This run uses the IHP SG13G2 PDK with a modified .lib file. The gates' delay, capacitance and power values were changed, so the results differ from those of the original IHP SG13G2. The other PDK files (.lef, .gds, wire RC) are unchanged.

===== config.mk =====
export PLATFORM = ihp-sg13g2
export DESIGN_NAME = iro_sequencer
export DESIGN_NICKNAME = d
export VERILOG_FILES = /design/src/rtl/iro_pkg.sv /design/src/rtl/iro_sync.sv /design/src/rtl/iro_sequencer.sv
export SDC_FILE = /design/constraint.sdc
export NUM_CORES = 1
export LEC_CHECK = 0
export BUFFER_PORTS_ARGS = -buffer_cell sg13g2_buf_4
export CAP_MARGIN = 30
export CORE_MARGIN = 18
export CORE_UTILIZATION = 55
export CTS_CLUSTER_DIAMETER = 200
export DETAILED_ROUTE_END_ITERATION = 7
export HOLD_SLACK_MARGIN = 0.03
export LIB_FILES = /design/modified/sg13g2_stdcell_typ_1p20V_25C.lib
export PLACE_DENSITY_LB_ADDON = 0.25
export SLEW_MARGIN = 25
export SYNTH_ARGS = -nofsm -noshare
export SYNTH_HDL_FRONTEND = slang
export SYNTH_SLANG_ARGS = --single-unit

===== constraint.sdc =====
create_clock -name clk -period 1.3 [get_ports clk]
set_clock_uncertainty 0.05 [all_clocks]
set_input_delay 0.325 -clock clk [delete_from_list [all_inputs] [get_ports clk]]
set_output_delay 0.325 -clock clk [all_outputs]
set_load 0.005 [all_outputs]

===== src/rtl/iro_pkg.sv =====
// Shared types and constants for the ring-oscillator measurement sequencer.
// Imported by the sequencer and its testbench.
package iro_pkg;

  localparam int DEF_N_STAGES = 25;
  localparam int LOAD_CYCLES  = 2 * DEF_N_STAGES;

  typedef enum logic [2:0] {
    S_IDLE,
    S_LOAD,
    S_RUN,
    S_HOLD,
    S_CAPTURE,
    S_DONE
  } state_t;

endpackage


===== src/rtl/iro_sync.sv =====
// Multi-flop synchronizer for a bus of asynchronous oscillator phases.
// Each bit is synchronized independently; the bus is not coherent.
module iro_sync #(
  parameter int W      = 16,
  parameter int STAGES = 2
) (
  input  logic         clk,
  input  logic         rst,
  input  logic [W-1:0] d,
  output logic [W-1:0] q
);

  logic [W-1:0] ff [STAGES];

  always_ff @(posedge clk) begin
    if (rst) begin
      for (int i = 0; i < STAGES; i++) ff[i] <= '0;
    end else begin
      ff[0] <= d;
      for (int i = 1; i < STAGES; i++) ff[i] <= ff[i-1];
    end
  end

  assign q = ff[STAGES-1];

endmodule


===== src/rtl/iro_sequencer.sv =====
// Runs one measurement on the ring oscillator: seed load, free run,
// hold, phase capture. Sole driver of the oscillator control pins.
module iro_sequencer
  import iro_pkg::*;
#(
  parameter int N_STAGES      = DEF_N_STAGES,
  parameter int RUN_W         = 16,
  parameter int SETTLE_CYCLES = 4,
  parameter int SYNC_STAGES   = 2
) (
  input  logic                clk,
  input  logic                rst,
  input  logic                start,
  input  logic                abort,
  input  logic [N_STAGES-1:0] cfg_seed,
  input  logic [3:0]          cfg_n_stages,
  input  logic [RUN_W-1:0]    cfg_run_cycles,
  output logic                busy,
  output logic                done,
  output logic [15:0]         phases_q,
  output logic [RUN_W-1:0]    edge_count,
  output logic                iro_rst_n,
  output logic                iro_enable,
  output logic                iro_hold,
  output logic                iro_bclk,
  output logic                iro_bdat,
  output logic [3:0]          iro_n_stages,
  input  logic [15:0]         iro_phases
);

  state_t              state;
  logic [N_STAGES-2:0] seed_sr;
  logic [RUN_W-1:0]    run_len;
  logic [RUN_W-1:0]    cnt;
  logic [15:0]         ph_sync;
  logic                ph0_d;
  logic                rise;

  iro_sync #(
    .W      (16),
    .STAGES (SYNC_STAGES)
  ) u_sync (
    .clk (clk),
    .rst (rst),
    .d   (iro_phases),
    .q   (ph_sync)
  );

  assign rise = ph_sync[0] & ~ph0_d;

  always_ff @(posedge clk) begin
    if (rst) begin
      state        <= S_IDLE;
      seed_sr      <= '0;
      run_len      <= '0;
      cnt          <= '0;
      ph0_d        <= 1'b0;
      busy         <= 1'b0;
      done         <= 1'b0;
      phases_q     <= '0;
      edge_count   <= '0;
      iro_rst_n    <= 1'b0;
      iro_enable   <= 1'b0;
      iro_hold     <= 1'b0;
      iro_bclk     <= 1'b0;
      iro_bdat     <= 1'b0;
      iro_n_stages <= '0;
    end else begin
      iro_rst_n <= 1'b1;
      ph0_d     <= ph_sync[0];
      done      <= 1'b0;
      if (abort && state != S_IDLE) begin
        state      <= S_IDLE;
        busy       <= 1'b0;
        iro_enable <= 1'b0;
        iro_hold   <= 1'b0;
        iro_bclk   <= 1'b0;
        iro_bdat   <= 1'b0;
      end else begin
        unique case (state)
          S_IDLE: begin
            if (start) begin
              seed_sr      <= cfg_seed[N_STAGES-2:0];
              iro_bdat     <= cfg_seed[N_STAGES-1];
              iro_bclk     <= 1'b0;
              iro_n_stages <= cfg_n_stages;
              run_len      <= (cfg_run_cycles == '0) ?
                              RUN_W'(1) : cfg_run_cycles;
              cnt          <= RUN_W'(N_STAGES - 1);
              edge_count   <= '0;
              busy         <= 1'b1;
              state        <= S_LOAD;
            end
          end
          // bclk low cycle presents a bit, high cycle clocks it in
          S_LOAD: begin
            if (!iro_bclk) begin
              iro_bclk <= 1'b1;
            end else begin
              iro_bclk <= 1'b0;
              if (cnt != '0) begin
                cnt      <= cnt - 1'b1;
                iro_bdat <= seed_sr[N_STAGES-2];
                seed_sr  <= {seed_sr[N_STAGES-3:0], 1'b0};
              end else begin
                iro_bdat   <= 1'b0;
                iro_enable <= 1'b1;
                cnt        <= RUN_W'(1);
                state      <= S_RUN;
              end
            end
          end
          S_RUN: begin
            if (rise && edge_count != '1)
              edge_count <= edge_count + 1'b1;
            if (cnt == run_len) begin
              iro_hold <= 1'b1;
              cnt      <= RUN_W'(1);
              state    <= S_HOLD;
            end else begin
              cnt <= cnt + 1'b1;
            end
          end
          S_HOLD: begin
            if (cnt == RUN_W'(SETTLE_CYCLES))
              state <= S_CAPTURE;
            else
              cnt <= cnt + 1'b1;
          end
          S_CAPTURE: begin
            phases_q   <= ph_sync;
            done       <= 1'b1;
            busy       <= 1'b0;
            iro_enable <= 1'b0;
            iro_hold   <= 1'b0;
            state      <= S_DONE;
          end
          S_DONE: begin
            state <= S_IDLE;
          end
          default: begin
            state <= S_IDLE;
          end
        endcase
      end
    end
  end

endmodule


===== ihp-sg13g2_excerpts/config.mk =====
# Excerpt of ihp-sg13g2/config.mk
# A value set with ?= is a default, which the design's own settings replace.
export DONT_USE_CELLS += \
sg13g2_lgcp_1 \
sg13g2_sighold \
sg13g2_slgcp_1 \
sg13g2_dfrbp_2
export IO_PLACER_V ?= Metal2
export IO_PLACER_H ?= Metal3
export CORE_MARGIN ?= 17.5
export PLACE_DENSITY ?= 0.65
export MIN_ROUTING_LAYER    ?= Metal2
export MAX_ROUTING_LAYER    ?= Metal5

===== ihp-sg13g2_excerpts/tech.lef =====
# Excerpt of ihp-sg13g2/lef/sg13g2_tech.lef
LAYER Metal2
  TYPE ROUTING ;
  DIRECTION VERTICAL ;
  PITCH 0.48 ;
  WIDTH 0.20 ;
END Metal2
LAYER Metal3
  TYPE ROUTING ;
  DIRECTION HORIZONTAL ;
  PITCH 0.42 ;
  WIDTH 0.20 ;
END Metal3
LAYER Metal4
  TYPE ROUTING ;
  DIRECTION VERTICAL ;
  PITCH 0.48 ;
  WIDTH 0.20 ;
END Metal4
LAYER Metal5
  TYPE ROUTING ;
  DIRECTION HORIZONTAL ;
  PITCH 0.42 ;
  WIDTH 0.20 ;
END Metal5
# Excerpt of ihp-sg13g2/lef/sg13g2_stdcell.lef
SITE CoreSite
  CLASS CORE ;
  SIZE 0.48 BY 3.78 ;
END CoreSite

===== ihp-sg13g2_excerpts/setRC.tcl =====
# Excerpt of ihp-sg13g2/setRC.tcl
# kohm/um and pF/um, for estimates until the routed wires are extracted.
set_layer_rc -layer Metal2 -resistance 2.53519E-03 -capacitance 1.69121E-04
set_layer_rc -layer Metal3 -resistance 1.54329E-03 -capacitance 1.82832E-04
set_layer_rc -layer Metal4 -resistance 6.31424E-04 -capacitance 1.66454E-04
set_layer_rc -layer Metal5 -resistance 6.84051E-04 -capacitance 8.57431E-05
set_wire_rc -signal -resistance 2.07259E-03 -capacitance 1.73072E-04
set_wire_rc -clock -resistance 2.48603E-03 -capacitance 1.44812E-04

===== ihp-sg13g2_excerpts/modified/cells.lib =====
/* modified .lib: these are not the original PDK's values */
/* An excerpt, not the whole library; the values are the modified ones that the flow read. It holds,
   for a selection of cell families, the type with the most total area after synthesis of the first
   run. It also covers part of the worst setup path after synthesis of the first run. Delay tables
   are given for some arcs of that path, cut to the rows and columns near its slews and loads. Of an
   arc's conditions, only those that set its delay on the path are kept. The other tables are
   samples, cut to their first index points. Other cells, attributes and tables are omitted. */
/* /design/modified/sg13g2_stdcell_typ_1p20V_25C.lib (modified) */
library (sg13g2_stdcell_typ_1p20V_25C) {
  delay_model : table_lookup;
  capacitive_load_unit (1,pf);
  leakage_power_unit : "1pW";
  time_unit : "1ns";
  voltage_unit : "1V";
  input_threshold_pct_fall : 50;
  input_threshold_pct_rise : 50;
  nom_voltage : 1.2;
  output_threshold_pct_fall : 50;
  output_threshold_pct_rise : 50;
  slew_lower_threshold_pct_fall : 20;
  slew_lower_threshold_pct_rise : 20;
  slew_upper_threshold_pct_fall : 80;
  slew_upper_threshold_pct_rise : 80;
  power_lut_template (POWER_7x7ds1) {
    variable_1 : input_transition_time;
    variable_2 : total_output_net_capacitance;
  }
  lu_table_template (TIMING_DELAY_7x7ds1) {
    variable_1 : input_net_transition;
    variable_2 : total_output_net_capacitance;
  }
  power_lut_template (passive_POWER_7x1ds1) {
    variable_1 : input_transition_time;
  }
  cell (sg13g2_a21oi_1) {
    area : 9.072;
    cell_leakage_power : 143.096;
    pin (Y) {
      direction : "output";
      function : "!((A1*A2)+B1)";
      internal_power () {
        related_pin : "B1";
        rise_power (POWER_7x7ds1) {
          index_1 ("0.0186, 0.0966");
          index_2 ("0.001, 0.0234, 0.039");
          values ( \
            "0.00231502, 0.00277691, 0.0027343", \
            "0.00225366, 0.00252001, 0.00256959" \
          );
        }
      }
    }
    pin (A1) {
      direction : "input";
      capacitance : 0.00370712;
    }
    pin (A2) {
      direction : "input";
      capacitance : 0.00375087;
    }
    pin (B1) {
      direction : "input";
      capacitance : 0.0035403;
    }
  }
  cell (sg13g2_a221oi_1) {
    area : 14.5152;
    pin (Y) {
      direction : "output";
      function : "!((A1*A2)+(B1*B2)+C1)";
      timing () {
        related_pin : "A1";
        timing_sense : negative_unate;
        timing_type : combinational;
        when : "(A2 * B1 * !B2 * !C1)";
        cell_rise (TIMING_DELAY_7x7ds1) {
          index_1 ("0.0186, 0.0966");
          index_2 ("0.001, 0.0234");
          values ( \
            "0.0929073, 0.267395", \
            "0.117569, 0.293886" \
          );
        }
      }
    }
    pin (A1) {
      direction : "input";
      capacitance : 0.00364886;
    }
    pin (A2) {
      direction : "input";
      capacitance : 0.00369304;
    }
    pin (B1) {
      direction : "input";
      capacitance : 0.00359717;
    }
    pin (B2) {
      direction : "input";
      capacitance : 0.00371533;
    }
    pin (C1) {
      direction : "input";
      capacitance : 0.00351276;
    }
  }
  cell (sg13g2_and2_1) {
    area : 9.072;
    cell_leakage_power : 162.38;
    pin (X) {
      direction : "output";
      function : "(A*B)";
      timing () {
        related_pin : "A";
        timing_sense : positive_unate;
        timing_type : combinational;
        cell_rise (TIMING_DELAY_7x7ds1) {
          index_1 ("0.0186, 0.0966, 0.174");
          index_2 ("0.001, 0.0234");
          values ( \
            "0.0384525, 0.0783476", \
            "0.0571226, 0.0975821", \
            "0.0693744, 0.110313" \
          );
        }
      }
    }
    pin (A) {
      direction : "input";
      capacitance : 0.00205947;
    }
    pin (B) {
      direction : "input";
      capacitance : 0.00205426;
    }
  }
  cell (sg13g2_buf_1) {
    area : 7.2576;
    cell_leakage_power : 97.079;
    pin (X) {
      direction : "output";
      function : "A";
    }
    pin (A) {
      direction : "input";
      capacitance : 0.00239919;
    }
  }
  cell (sg13g2_buf_4) {
    area : 14.5152;
    pin (X) {
      direction : "output";
      function : "A";
      timing () {
        related_pin : "A";
        timing_sense : positive_unate;
        timing_type : combinational;
        cell_rise (TIMING_DELAY_7x7ds1) {
          index_1 ("0.0186, 0.0966");
          index_2 ("0.001, 0.0936, 0.156");
          values ( \
            "0.0382659, 0.0790949, 0.102867", \
            "0.0607835, 0.102251, 0.125899" \
          );
        }
      }
    }
    pin (A) {
      direction : "input";
      capacitance : 0.00392428;
    }
  }
  cell (sg13g2_dfrbpq_1) {
    area : 48.9888;
    cell_leakage_power : 648.355;
    pin (Q) {
      direction : "output";
      function : "IQ";
      timing () {
        related_pin : "CLK";
        timing_sense : non_unate;
        timing_type : rising_edge;
        cell_rise (TIMING_DELAY_7x7ds1) {
          index_1 ("0.0186, 0.0966");
          index_2 ("0.001, 0.0234, 0.039");
          values ( \
            "0.104729, 0.148443, 0.177464", \
            "0.129902, 0.174, 0.2031" \
          );
        }
      }
    }
    pin (CLK) {
      direction : "input";
      capacitance : 0.00335131;
      internal_power () {
        rise_power (passive_POWER_7x1ds1) {
          index_1 ("0.0186, 0.0966, 0.174");
          values ( \
            "0.0148027, 0.0142851, 0.0143204" \
          );
        }
      }
    }
    pin (D) {
      direction : "input";
      capacitance : 0.00171774;
    }
    pin (RESET_B) {
      direction : "input";
      capacitance : 0.00615486;
    }
    ff (IQ,IQN) {
      clear : "RESET_B'";
      clocked_on : "CLK";
      next_state : "D";
    }
  }
  cell (sg13g2_inv_1) {
    area : 5.4432;
    cell_leakage_power : 37.1719;
    pin (Y) {
      direction : "output";
      function : "!(A)";
      timing () {
        related_pin : "A";
        timing_sense : negative_unate;
        timing_type : combinational;
        cell_rise (TIMING_DELAY_7x7ds1) {
          index_1 ("0.0186, 0.0966, 0.174");
          index_2 ("0.001, 0.0234");
          values ( \
            "0.0146009, 0.0602768", \
            "0.0282817, 0.0904391", \
            "0.0351161, 0.114331" \
          );
        }
      }
    }
    pin (A) {
      direction : "input";
      capacitance : 0.00283878;
    }
  }
  cell (sg13g2_mux2_1) {
    area : 18.144;
    cell_leakage_power : 219.242;
    pin (X) {
      direction : "output";
      function : "(!S*A0)+(S*A1)";
      timing () {
        related_pin : "A0";
        timing_sense : positive_unate;
        timing_type : combinational;
        cell_rise (TIMING_DELAY_7x7ds1) {
          index_1 ("0.0186, 0.0966");
          index_2 ("0.001, 0.0234");
          values ( \
            "0.0443246, 0.0839456", \
            "0.0642493, 0.104057" \
          );
        }
      }
    }
    pin (A0) {
      direction : "input";
      capacitance : 0.00250249;
    }
    pin (A1) {
      direction : "input";
      capacitance : 0.00259615;
    }
    pin (S) {
      direction : "input";
      capacitance : 0.00454528;
    }
  }
  cell (sg13g2_nand2_1) {
    area : 7.2576;
    cell_leakage_power : 77.9958;
    pin (Y) {
      direction : "output";
      function : "!(A*B)";
      internal_power () {
        related_pin : "B";
        rise_power (POWER_7x7ds1) {
          index_1 ("0.0186, 0.0966, 0.174");
          index_2 ("0.001, 0.0234");
          values ( \
            "0.00326086, 0.00350749", \
            "0.00300584, 0.00327993", \
            "0.00320032, 0.00317684" \
          );
        }
      }
    }
    pin (A) {
      direction : "input";
      capacitance : 0.00265506;
    }
    pin (B) {
      direction : "input";
      capacitance : 0.00273987;
    }
  }
  cell (sg13g2_nand2b_1) {
    area : 9.072;
    pin (Y) {
      direction : "output";
      function : "!(!A_N*B)";
      timing () {
        related_pin : "B";
        timing_sense : negative_unate;
        timing_type : combinational;
        cell_fall (TIMING_DELAY_7x7ds1) {
          index_1 ("0.0186, 0.0966");
          index_2 ("0.001, 0.0234");
          values ( \
            "0.0291487, 0.10203", \
            "0.0471002, 0.129334" \
          );
        }
      }
    }
    pin (A_N) {
      direction : "input";
      capacitance : 0.00206281;
    }
    pin (B) {
      direction : "input";
      capacitance : 0.00278334;
    }
  }
  cell (sg13g2_nor2_1) {
    area : 7.2576;
    cell_leakage_power : 78.7773;
    pin (Y) {
      direction : "output";
      function : "!(A+B)";
    }
    pin (A) {
      direction : "input";
      capacitance : 0.00246295;
    }
    pin (B) {
      direction : "input";
      capacitance : 0.00236444;
    }
  }
  cell (sg13g2_nor2b_2) {
    area : 12.7008;
    pin (Y) {
      direction : "output";
      function : "!(A+!B_N)";
      timing () {
        related_pin : "B_N";
        timing_sense : positive_unate;
        timing_type : combinational;
        cell_rise (TIMING_DELAY_7x7ds1) {
          index_1 ("0.0186, 0.0966");
          index_2 ("0.001, 0.0468");
          values ( \
            "0.0604891, 0.164766", \
            "0.0897697, 0.194138" \
          );
        }
      }
    }
    pin (A) {
      direction : "input";
      capacitance : 0.00459404;
    }
    pin (B_N) {
      direction : "input";
      capacitance : 0.00217118;
    }
  }
  cell (sg13g2_o21ai_1) {
    area : 9.072;
    cell_leakage_power : 130.439;
    pin (Y) {
      direction : "output";
      function : "!((A1+A2)*B1)";
      timing () {
        related_pin : "A1";
        timing_sense : negative_unate;
        timing_type : combinational;
        cell_rise (TIMING_DELAY_7x7ds1) {
          index_1 ("0.0186, 0.0966");
          index_2 ("0.001, 0.0234");
          values ( \
            "0.0487943, 0.163248", \
            "0.0696043, 0.186903" \
          );
        }
      }
    }
    pin (A1) {
      direction : "input";
      capacitance : 0.00354013;
    }
    pin (A2) {
      direction : "input";
      capacitance : 0.00350763;
    }
    pin (B1) {
      direction : "input";
      capacitance : 0.00337011;
    }
  }
  cell (sg13g2_or2_1) {
    area : 9.072;
    cell_leakage_power : 118.342;
    pin (X) {
      direction : "output";
      function : "(A+B)";
      timing () {
        related_pin : "A";
        timing_sense : positive_unate;
        timing_type : combinational;
        cell_rise (TIMING_DELAY_7x7ds1) {
          index_1 ("0.0186, 0.0966");
          index_2 ("0.001, 0.0234");
          values ( \
            "0.0428387, 0.0929792", \
            "0.0710831, 0.121621" \
          );
        }
      }
    }
    pin (A) {
      direction : "input";
      capacitance : 0.00281437;
    }
    pin (B) {
      direction : "input";
      capacitance : 0.00261872;
    }
  }
  cell (sg13g2_tiehi) {
    area : 7.2576;
    cell_leakage_power : 67.9373;
    pin (L_HI) {
      direction : "output";
      function : "1";
    }
  }
  cell (sg13g2_xnor2_1) {
    area : 14.5152;
    cell_leakage_power : 149.971;
    pin (Y) {
      direction : "output";
      function : "!(A^B)";
      timing () {
        related_pin : "A";
        timing_sense : non_unate;
        timing_type : combinational;
        cell_rise (TIMING_DELAY_7x7ds1) {
          index_1 ("0.0186, 0.0966, 0.174");
          index_2 ("0.001, 0.0234, 0.039");
          values ( \
            "0.0478686, 0.164045, 0.243185", \
            "0.0721053, 0.192353, 0.271814", \
            "0.0871615, 0.216803, 0.29695" \
          );
        }
      }
    }
    pin (A) {
      direction : "input";
      capacitance : 0.00517205;
    }
    pin (B) {
      direction : "input";
      capacitance : 0.00468125;
    }
  }
}

# results with the modified .lib
* Yosys cells after proc, flatten, opt, wreduce, memory -nomap -nowiden
Memories as Yosys holds them, arrays and structs flattened.
Index checks and enable logic that the tools add are counted.
** Cells by class
- Add/subtract/negate cells :: 3
- Equality and inequality tests :: 15
- Muxes and demuxes :: 40
- Bitwise operators :: 5
- Reductions and logical operators :: 24
** Operator list (number)
- $mux 16 :: 10
- $mux 24 :: 3
- $pmux 16 s4 :: 1
- $pmux 24 s2 :: 1
- $add 16x1->16 const B :: 2
- $pmux 16 s2 :: 1
- $eq 16x16->1 :: 1
- $eq 16x3->1 const B :: 1
- $logic_not 16->1 :: 1
- $ne 16x16->1 const B :: 1
- $ne 2x2->1 const B :: 8
- $reduce_bool 16->1 :: 1
- $sub 16x1->16 const B :: 1
- $mux 3 :: 5
- $pmux 3 s5 :: 1
- $reduce_and 5->1 :: 3
- $mux 1 :: 13
- $pmux 1 s2 :: 5
- $reduce_bool 2->1 :: 5
- $reduce_and 3->1 :: 3
- $reduce_and 2->1 :: 4
- $eq 3x2->1 const B :: 2
- $reduce_and 4->1 :: 1
- $reduce_bool 4->1 :: 1
- 9 further kinds :: 12
** Storage, ports and cells
- Register bits after elaboration :: 103
- RAM bits :: 32
- Bits of input ports :: 65
- Output and inout bits :: 43
- Memories kept :: 1
** Memory list
- u_sync.ff :: depth 2, width 16, read ports 2, clocked after Yosys merged registers in 0, wr ports 2, line iro_sync.sv:13 : logic [W-1:0] ff [STAGES];

* Depth between registers and ports, before layout
Gate-level depths: netlist of the first run.
- Word-level depth :: 5
- Gate-level depth with buffers :: 10
- Depth with buffers taken out :: 6

* Hierarchy
Synthesis of the first run repeated with hierarchy kept, for this count alone.
** Unflattened totals
- Cell total of the unflattened synthesis :: 845
- Area, all modules :: 13451.9 sq um
** By module, submodules not included
- iro_sequencer :: instances 1, cells each 761, area an instance 11291.0 sq um, sequential area each 5045.8 sq um
- iro_sync :: instances 1, cells each 84, area an instance 2161.0 sq um, sequential area each 1567.6 sq um

* Least setup slack after synthesis of the first run
OpenSTA, ideal clock, no wires.
- Kind :: input -> register
- Start point :: input start
- End point :: register cnt[4]
- Setup time :: 0.091 ns
- Arrival time :: 0.915 ns
- Required time :: 1.159 ns
- Slack :: 0.244 ns
- Stages :: 7
- Cells stage by stage :: nor2b_2 > nand2_1 > a221oi_1 > buf_2 > buf_4 > nand2b_1 > a221oi_1
** On the way
- Longest elaborated chain between the ends :: 2
** Ends and longest elaborated chain
- start, declared :: line iro_sequencer.sv:13 : input logic start,
- $ne 2x2->1 (no line)
- $reduce_and 5->1 (no line)
- end signal, assigned :: line iro_sequencer.sv:89 : cnt <= RUN_W'(N_STAGES - 1);
- end signal, assigned :: line iro_sequencer.sv:102 : cnt <= cnt - 1'b1;
- end signal, assigned :: line iro_sequencer.sv:121 : cnt <= cnt + 1'b1;
- end, declared :: line iro_sequencer.sv:34 : logic [RUN_W-1:0] cnt;
Every way passes these cells.
A chain may end at the register's enable or synchronous reset.

* Worst setup path after layout of the first run
- Start point :: register cnt[9]
- End point :: register seed_sr[0]
** On the way
- Longest elaborated chain between the ends :: 3
** Ends and longest elaborated chain
- $reduce_bool 16->1 :: line iro_sequencer.sv:101 : if (cnt != '0) begin
- $ne 2x2->1 (no line)
- $reduce_and 5->1 (no line)
- end signal, assigned :: line iro_sequencer.sv:83 : seed_sr <= cfg_seed[N_STAGES-2:0];
- end signal, assigned :: line iro_sequencer.sv:104 : seed_sr <= {seed_sr[N_STAGES-3:0], 1'b0};
- end, declared :: line iro_sequencer.sv:32 : logic [N_STAGES-2:0] seed_sr;
Every way passes these cells.

* Cells and area after synthesis of the first run, for the excerpt's cell types
** Cells by type
- dfrbpq_1 :: number 135, area 6613.5 sq um
- nand2_1 :: number 102, area 740.3 sq um
- a21oi_1 :: number 67, area 607.8 sq um
- nor2_1 :: number 81, area 587.9 sq um
- mux2_1 :: number 27, area 489.9 sq um
- o21ai_1 :: number 48, area 435.5 sq um
- buf_1 :: number 55, area 399.2 sq um
- xnor2_1 :: number 18, area 261.3 sq um
- a221oi_1 :: number 13, area 188.7 sq um
- and2_1 :: number 14, area 127.0 sq um
- inv_1 :: number 19, area 103.4 sq um
- nand2b_1 :: number 10, area 90.7 sq um
- buf_4 :: number 5, area 72.6 sq um
- or2_1 :: number 4, area 36.3 sq um
- nor2b_2 :: number 1, area 12.7 sq um
- tiehi :: number 1, area 7.3 sq um
- types not in the excerpt (22) :: number 240, area 2550.5 sq um
- all cells :: number 840, area 13324.4 sq um

* Cell delays on the worst setup path before layout of the first run
OpenSTA, ideal clock, no wires.
** Launch
- Kind :: input -> register
- Input arrival :: 0.3250 ns
** Arcs
- nor2b_2 :: arc B_N to Y, transitions rise to rise, slew at the input 0.0000 ns, load 0.0152 pF, arc delay 0.0858 ns
- nand2_1 :: arc B to Y, transitions rise to fall, slew at the input 0.0618 ns, load 0.0037 pF, arc delay 0.0467 ns
- a221oi_1 :: arc A1 to Y, transitions fall to rise, slew at the input 0.0301 ns, load 0.0092 pF, arc delay 0.1606 ns
- buf_2 :: arc A to X, transitions rise to rise, slew at the input 0.1594 ns, load 0.0297 pF, arc delay 0.0856 ns
- buf_4 :: arc A to X, transitions rise to rise, slew at the input 0.0401 ns, load 0.0347 pF, arc delay 0.0594 ns
- nand2b_1 :: arc B to Y, transitions rise to fall, slew at the input 0.0280 ns, load 0.0036 pF, arc delay 0.0400 ns
- a221oi_1 :: arc A2 to Y, transitions fall to rise, slew at the input 0.0291 ns, load 0.0017 pF, arc delay 0.1122 ns
** End of the path
- Arrival time :: 0.9153 ns
- Required time :: 1.1592 ns
- Slack :: 0.2439 ns

# results with the modified .lib
==> reports/qor.txt, run 1 <==
outcome: complete, but fails checks
violated checks: fanout limit
initial antenna violation count: 0
hold endpoint: u_sync.ff[0][19]
worst path buffer plus inverter count: 1
Placed Instance Area: 15900 µm²
Final min period: 1130 ps
Layout fillers: 1036
reg2reg end: seed_sr[0]
startpoint types: register
die height: 192 µm
sequential fraction of the synthesis area: 49.6%
DP Cell Count: 1095
min-delay worst type: register to register
first-pass GRT wire length: 42600 µm
largest stage delay on the critical path: 200 ps
Synth area leaders: dfrbpq_1 50%, nand2_1 5.6%, a21oi_1 4.6%, nor2_1 4.4%, mux2_1 3.7%
fin util: 74.6%
most frequent cell after synthesis: dfrbpq_1
Final #Nets: 1211
CTS tree: done
leading area contributor after synthesis: dfrbpq_1
drt total wl: 26800 µm
Clock transition at path regs: 20 ps
Congestion Overflow GR: 0
vias in the first global route: 6692
critical path's slowest cell: a21o_1
Final Non-Filler Cells: 1151
gp weighted congestion: 0.511
R2R depth: 7
post-CTS sizing: 0
Tot GR Track Use: 10.0%
post-CTS setup buffer count: 0
CTS Buf Count: 49
fin crit share: 87.2%
PD cells: 896 nW/µm²
Buffers on Ports: 107
Worst Path Max Fanout: 8
hold-fix buffers at CTS: 0
largest net degree at the start of global routing: 17
Avg Inst Size Synth: 15.9 µm²
clock latency on the worst-skew pair: 190 ps
data arrival time of the worst path: 1190 ps
Die Wd: 192 µm
Site Rows: 40
share of cells above drive strength 1: 17.1%
delay-heaviest family, CP: compound AO/OA/AOI/OAI gates
final slew viol count: 0
Max Cap Viol: 0
Req. time, crit path: 1350 ps
main flop type after synthesis: dfrbpq_1
synthesized cell area: 13300 µm²
DRT iter0 DRCs: 455
tapcell count: 0
r2r setup slk: 170 ps
design area: 17500 µm²
Worst Max-Slew Pin Slew: 315 ps
Die ar.: 36700 µm²
core area: 23400 µm²
clock root buffer: buf_8
P_leak: 550 nW
Diodes inserted: 0
post-synthesis sequential element count: 135
crit-path cells: nor4_2, and3_1, a21o_1, a21o_1, buf_1, nand2_1, a21oi_1
Max clock buf depth: 3
Synth cell types: 38
Setup-failing EPs final: 0
P&R area growth vs syn: 31.2%
most used cell, CP: a21o_1
Cells after Synth: 840
RSZ-0062 raised after global routing: no
post-synth top area share: 49.6%
vias per cell: 5.67
DRC: 0
via count: 6527
Slew HR: 87.4%
post-route ant nets: 0
Routed wire per std cell: 23.3 µm
# IOs: 108
Hold Startpoint: u_sync.ff[0][3]
Starting Density: 56.8%
total negative slack: 0 ps
pins over their fanout limit: 1
CTS sink cnt: 135
CTS HTree Levels: 5
HPWL Detailed: 20200 µm
Fin Hold WS: 121 ps
drt pass-1 iters: 7
final hold violation count: 0
peak supply drop: 38.2 mV
Commonest cells post-synth: 135 x dfrbpq_1, 102 x nand2_1, 81 x nor2_1
Critical Path End Type: register
Worst Path Class, Setup: register to register
Max Fclk: 882 MHz
Reg-to-Reg Start: cnt[9]
synth warn: 1
hold path depth: 1
## how the worst max path moves through the flow
stage / from / end / slack [ps] / cells past startpoint
3_5_place_dp: start / cnt[11] / 110 / 10
2_1_floorplan: start / cnt[4] / 240 / 7
6_report: cnt[9] / seed_sr[0] / 170 / 7
3_3_place_gp: start / cnt[15] / 130 / 10
5_1_grt: cnt[9] / seed_sr[19] / 70 / 7
4_1_cts: cnt[9] / seed_sr[0] / 170 / 7
## registers in the layout (all words and copies together), names as in the netlist, 3 cells and up
signal and flops:
cnt 16, edge_count 16, iro_n_stages 4, phases_q 16, run_len 16, seed_sr 24, state 3, u_sync.ff 32
## placed cells by master, fill, tap and decap left out, types with 2 or more instances in the layout
master,synthesis,layout
and2_1,14,14
and4_1,5,5
tiehi,1,135
buf_2,18,5
nand3b_1,5,5
inv_1,19,19
nor3_1,47,47
nor2b_1,44,44
and3_1,6,6
buf_8,1,33
a21oi_2,5,5
a21o_1,13,13
nand3_1,21,21
mux2_1,27,27
nor2_1,81,81
nand2_2,3,3
or2_1,4,4
and3_2,2,2
nand2_1,102,102
xnor2_1,18,18
nand4_1,23,23
buf_1,55,88
nor4_1,11,11
nor4_2,6,6
buf_4,5,114
a21oi_1,67,67
a221oi_1,13,13
or3_1,2,2
dfrbpq_1,135,135
o21ai_1,48,48
buf_16,0,16
a22oi_1,14,14
nand2b_1,10,10
nor2_2,10,10
## per-layer routing
layer,GRT usage (%),vias to the layer above,routed length [µm]
Metal5,0,-,53
Metal4,0.0972,6,764
Metal3,16.0,144,11600
Metal2,24.9,2909,14300
Metal1,-,3468,-
## power breakdown
part / switching, mW / total (mW) / internal, mW
clock network: 1.67 / 6.11 / 4.44
registers: 0.0972 / 8.07 / 7.97
logic: 0.736 / 1.49 / 0.750
## worst reg2reg max path, stage delays in order, from the launching register on
cell	delay (ps)
dfrbpq_1	160
nor4_2	150
and3_1	150
a21o_1	150
a21o_1	200
buf_1	90
nand2_1	50
a21oi_1	50
## cell type report
| cell class | count | area [µm²] | area share [%] |
|---|---|---|---|
| Timing Repair Buffer | 200 | 2240 | 12.8 |
| Inverter | 20 | 111 | 0.633 |
| Tie cell | 135 | 980 | 5.60 |
| Clock buffer | 56 | 1610 | 9.19 |
| Sequential cell | 135 | 6610 | 37.8 |
| Multi-Input combinational cell | 605 | 5930 | 33.9 |
## stage by stage
stage / power, mW / setup WS (ps)
CTS: 15.7 / 166
finish: 15.7 / 166
detailed placement: 9.55 / 107
global route: 16.1 / 74.0
floorplan: 9.13 / 244
global placement: 9.52 / 134
## kinds of logic (layout without fill, tap and decap cells)
| group | after synthesis | count (layout) | share of synthesized area, % |
|---|---|---|---|
| and+or+nand+nor | 399 | 399 | 26.6 |
| AOI/OAI and AO/OA | 160 | 160 | 12.2 |
| DFF | 135 | 135 | 49.6 |
| buffers and inverters | 99 | 276 | 5.77 |
| muxes | 27 | 27 | 3.68 |
| xor gates and xnor gates | 19 | 19 | 2.07 |
| other | 1 | 135 | 0.0545 |
No activity file was read; power rests on OpenSTA's default activity.
==> run 2: changes to the inputs <==
CELL_PAD_IN_SITES_DETAIL_PLACEMENT = 1   (was not set)
CELL_PAD_IN_SITES_GLOBAL_PLACEMENT = 2   (was not set)
CORE_UTILIZATION = 38   (was 55)
RECOVER_POWER = 25   (was not set)
SYNTH_HIERARCHICAL = 1   (was not set)
# results with the modified .lib
==> run 2 against run 1 <==
Flip-flop and latch count stayed put; the run still ends with fanout limit unresolved; synthesized area is 0.95% higher; setup slack worse by 40 ps; cell area is 0.10% higher; critical path depth is 1 higher; sequential share of layout area hardly changed; highest routed layer is now Metal4; register-to-register slack worse by 40 ps; first-iteration DRC count is 27% lower; cell count hardly changed.
==> reports/qor.txt, run 2 <==
outcome: complete, but fails checks
violated checks: fanout limit
Clock transition at path regs: 20 ps (about the same)
Max Fclk: 852 MHz (-3.4%)
Final #Nets: 1210 (-0.083%)
Max Cap Viol: 0 (unchanged)
hold path depth: 1 (unchanged)
Max clock buf depth: 3 (unchanged)
CTS Buf Count: 49 (unchanged)
synthesized cell area: 13500 µm² (+0.95%)
Worst Path Max Fanout: 6 (-2)
final slew viol count: 0 (unchanged)
clock latency on the worst-skew pair: 190 ps (about the same)
leading area contributor after synthesis: dfrbpq_1
Synth cell types: 39 (+2.6%)
Tot GR Track Use: 8.21% (-1.8 points)
reg2reg end: state[1]
Reg-to-Reg Start: cnt[5]
hold endpoint: u_sync/ff[0][31]
P&R area growth vs syn: 30.1%
vias per cell: 5.61 (-1.1%)
largest register by flop count: u_sync/ff
Congestion Overflow GR: 0 (unchanged)
Critical Path End Type: register
total negative slack: 0 ps (unchanged)
Avg Inst Size Synth: 15.9 µm² (+0.36%)
delay-heaviest family, CP: simple AND/OR/NAND/NOR gates
largest net degree at the start of global routing: 17 (unchanged)
post-synthesis sequential element count: 135 (unchanged)
gp weighted congestion: 0.517 (+1.0%)
drt total wl: 30600 µm (+14%)
startpoint types: register
Die ar.: 50200 µm² (+37%)
via count: 6448 (-1.2%)
sequential fraction of the synthesis area: 49.2% (-0.47 points)
worst path buffer plus inverter count: 2 (+1)
CTS HTree Levels: 5 (unchanged)
data arrival time of the worst path: 1230 ps (+40 ps)
Die Wd: 224 µm (+17%)
Worst Max-Slew Pin Slew: 276 ps (-39.5 ps)
min-delay worst type: register to register
hold-fix buffers at CTS: 0 (unchanged)
HPWL Detailed: 23400 µm (+16%)
vias in the first global route: 7066 (+5.6%)
CTS tree: done
DRC: 0 (unchanged)
CTS sink cnt: 135 (unchanged)
Setup-failing EPs final: 0 (unchanged)
synth warn: 4 (+3)
# IOs: 108 (unchanged)
Site Rows: 49 (+23%)
Cells after Synth: 845 (+0.60%)
pins over their fanout limit: 1 (unchanged)
Fin Hold WS: 125 ps (+4.09 ps)
Buffers on Ports: 107 (unchanged)
critical path's slowest cell: nor4_1
main flop type after synthesis: dfrbpq_1
R2R depth: 8 (+1)
RSZ-0062 raised after global routing: no
Slew HR: 89.0% (+1.6 points)
core area: 34800 µm² (+48%)
crit-path cells: xor2_1, nor4_1, nand4_1, buf_2, a221oi_1, buf_1, mux2_2, a21oi_2
Hold Startpoint: u_sync/ff[0][15]
most frequent cell after synthesis: dfrbpq_1
P_leak: 1240 nW (+130%)
post-synth top area share: 49.2% (-0.47 points)
largest stage delay on the critical path: 220 ps (+20 ps)
DP Cell Count: 1094 (-0.091%)
Worst Path Class, Setup: register to register
PD cells: 897 nW/µm² (+0.16%)
fin crit share: 90.3% (+3.1 points)
Final min period: 1170 ps (+40.2 ps)
Req. time, crit path: 1350 ps (about the same)
Routed wire per std cell: 26.6 µm (+14%)
Starting Density: 38.7% (-18 points)
pre-CTS setup slack: 99.9 ps (-7.61 ps)
Diodes inserted: 0 (unchanged)
commonest non-fill, non-tap cells in the layout: 135 x dfrbpq_1, 135 x tiehi, 105 x buf_4
Layout fillers: 2358 (+130%)
Setup WS post-layout: 126 ps (-40.2 ps)
post-route ant nets: 0 (unchanged)
drt pass-1 iters: 4 (-3)
share of cells above drive strength 1: 17.5% (+0.36 points)
Commonest cells post-synth: 135 x dfrbpq_1, 101 x nand2_1, 85 x a21oi_1
Final Non-Filler Cells: 1150 (-0.087%)
Synth area leaders: dfrbpq_1 49%, a21oi_1 5.7%, nand2_1 5.4%, nor2_1 4.4%, buf_1 3.5%
DRT iter0 DRCs: 332 (-27%)
Design Power: 15.7 mW (+0.26%)
max reg flops: 32 (unchanged)
r2r setup slk: 130 ps (-40 ps)
first-pass GRT wire length: 48500 µm (+14%)
initial antenna violation count: 0 (unchanged)
tapcell count: 0 (unchanged)
final hold violation count: 0 (unchanged)
peak supply drop: 15.8 mV (-59%)
WP depth: 8 (+1)
clock root buffer: buf_8
largest registers: u_sync/ff: 32 flops, seed_sr: 24 flops
die height: 224 µm (+17%)
-- run 2: cell types whose count changed after synthesis, sizes merged, moves of 5 or more --
cell	change
xnor2	-15
or3	+5
nor2	-8
a221oi	+10
a22oi	-13
a21oi	+15
buf	+14
xor2	+15
-- run 2: worst max path at each step --
stage,start,end,slack [ps]
after floorplan,start,cnt[6],220
after global placement,cnt[5],state[1],90
after detailed placement,cnt[5],state[1],100
after CTS,cnt[5],state[1],90
after global routing,cnt[5],state[1],5
final,cnt[5],state[1],130
-- run 2: cell families after synthesis --
family,after synthesis,share of synthesized area [%]
other cells,2,0.108
compound gates,173,13.0
flops,135,49.2
buf+inv,115,7.09
mux,26,3.52
xor+xnor,19,2.05
simple gates,375,25.0
-- run 2: layout make-up --
type,instances,area [µm²],area share [%]
clock buffer,56,1610,9.18
multi-input combinational,593,5880,33.6
timing repair buffer,209,2300,13.1
tie,135,980,5.60
sequential,135,6610,37.8
inverter,22,120,0.684
-- run 2: what timing repair did --
| item | CTS | global route |
|---|---|---|
| resized for setup | 0 | 2 |
| setup endpoints to repair | 0 | 3 |
| setup buffers | 0 | 0 |
-- run 2: power breakdown --
group / internal [mW] / total [mW] / switching [mW]
Clock: 4.44 / 6.12 / 1.68
Combinational: 0.758 / 1.51 / 0.751
Sequential: 7.97 / 8.06 / 0.0931
Total: 13.2 / 15.7 / 2.53
-- run 2: layer usage --
layer   global-route usage, %  part of all wire, %  wire, µm
Metal4                      0                  1.8       540
Metal3                   12.5                   43     13000
Metal5                      0                    0         0
Metal2                   21.4                   56     17000
-- run 2: through the flow --
stage / cell area (µm²) / utilization [%]
finish: 17500 / 50.3
global route: 17500 / 50.3
CTS: 17500 / 50.4
detailed placement: 15900 / 45.8
global placement: 15900 / 45.8
floorplan: 14400 / -
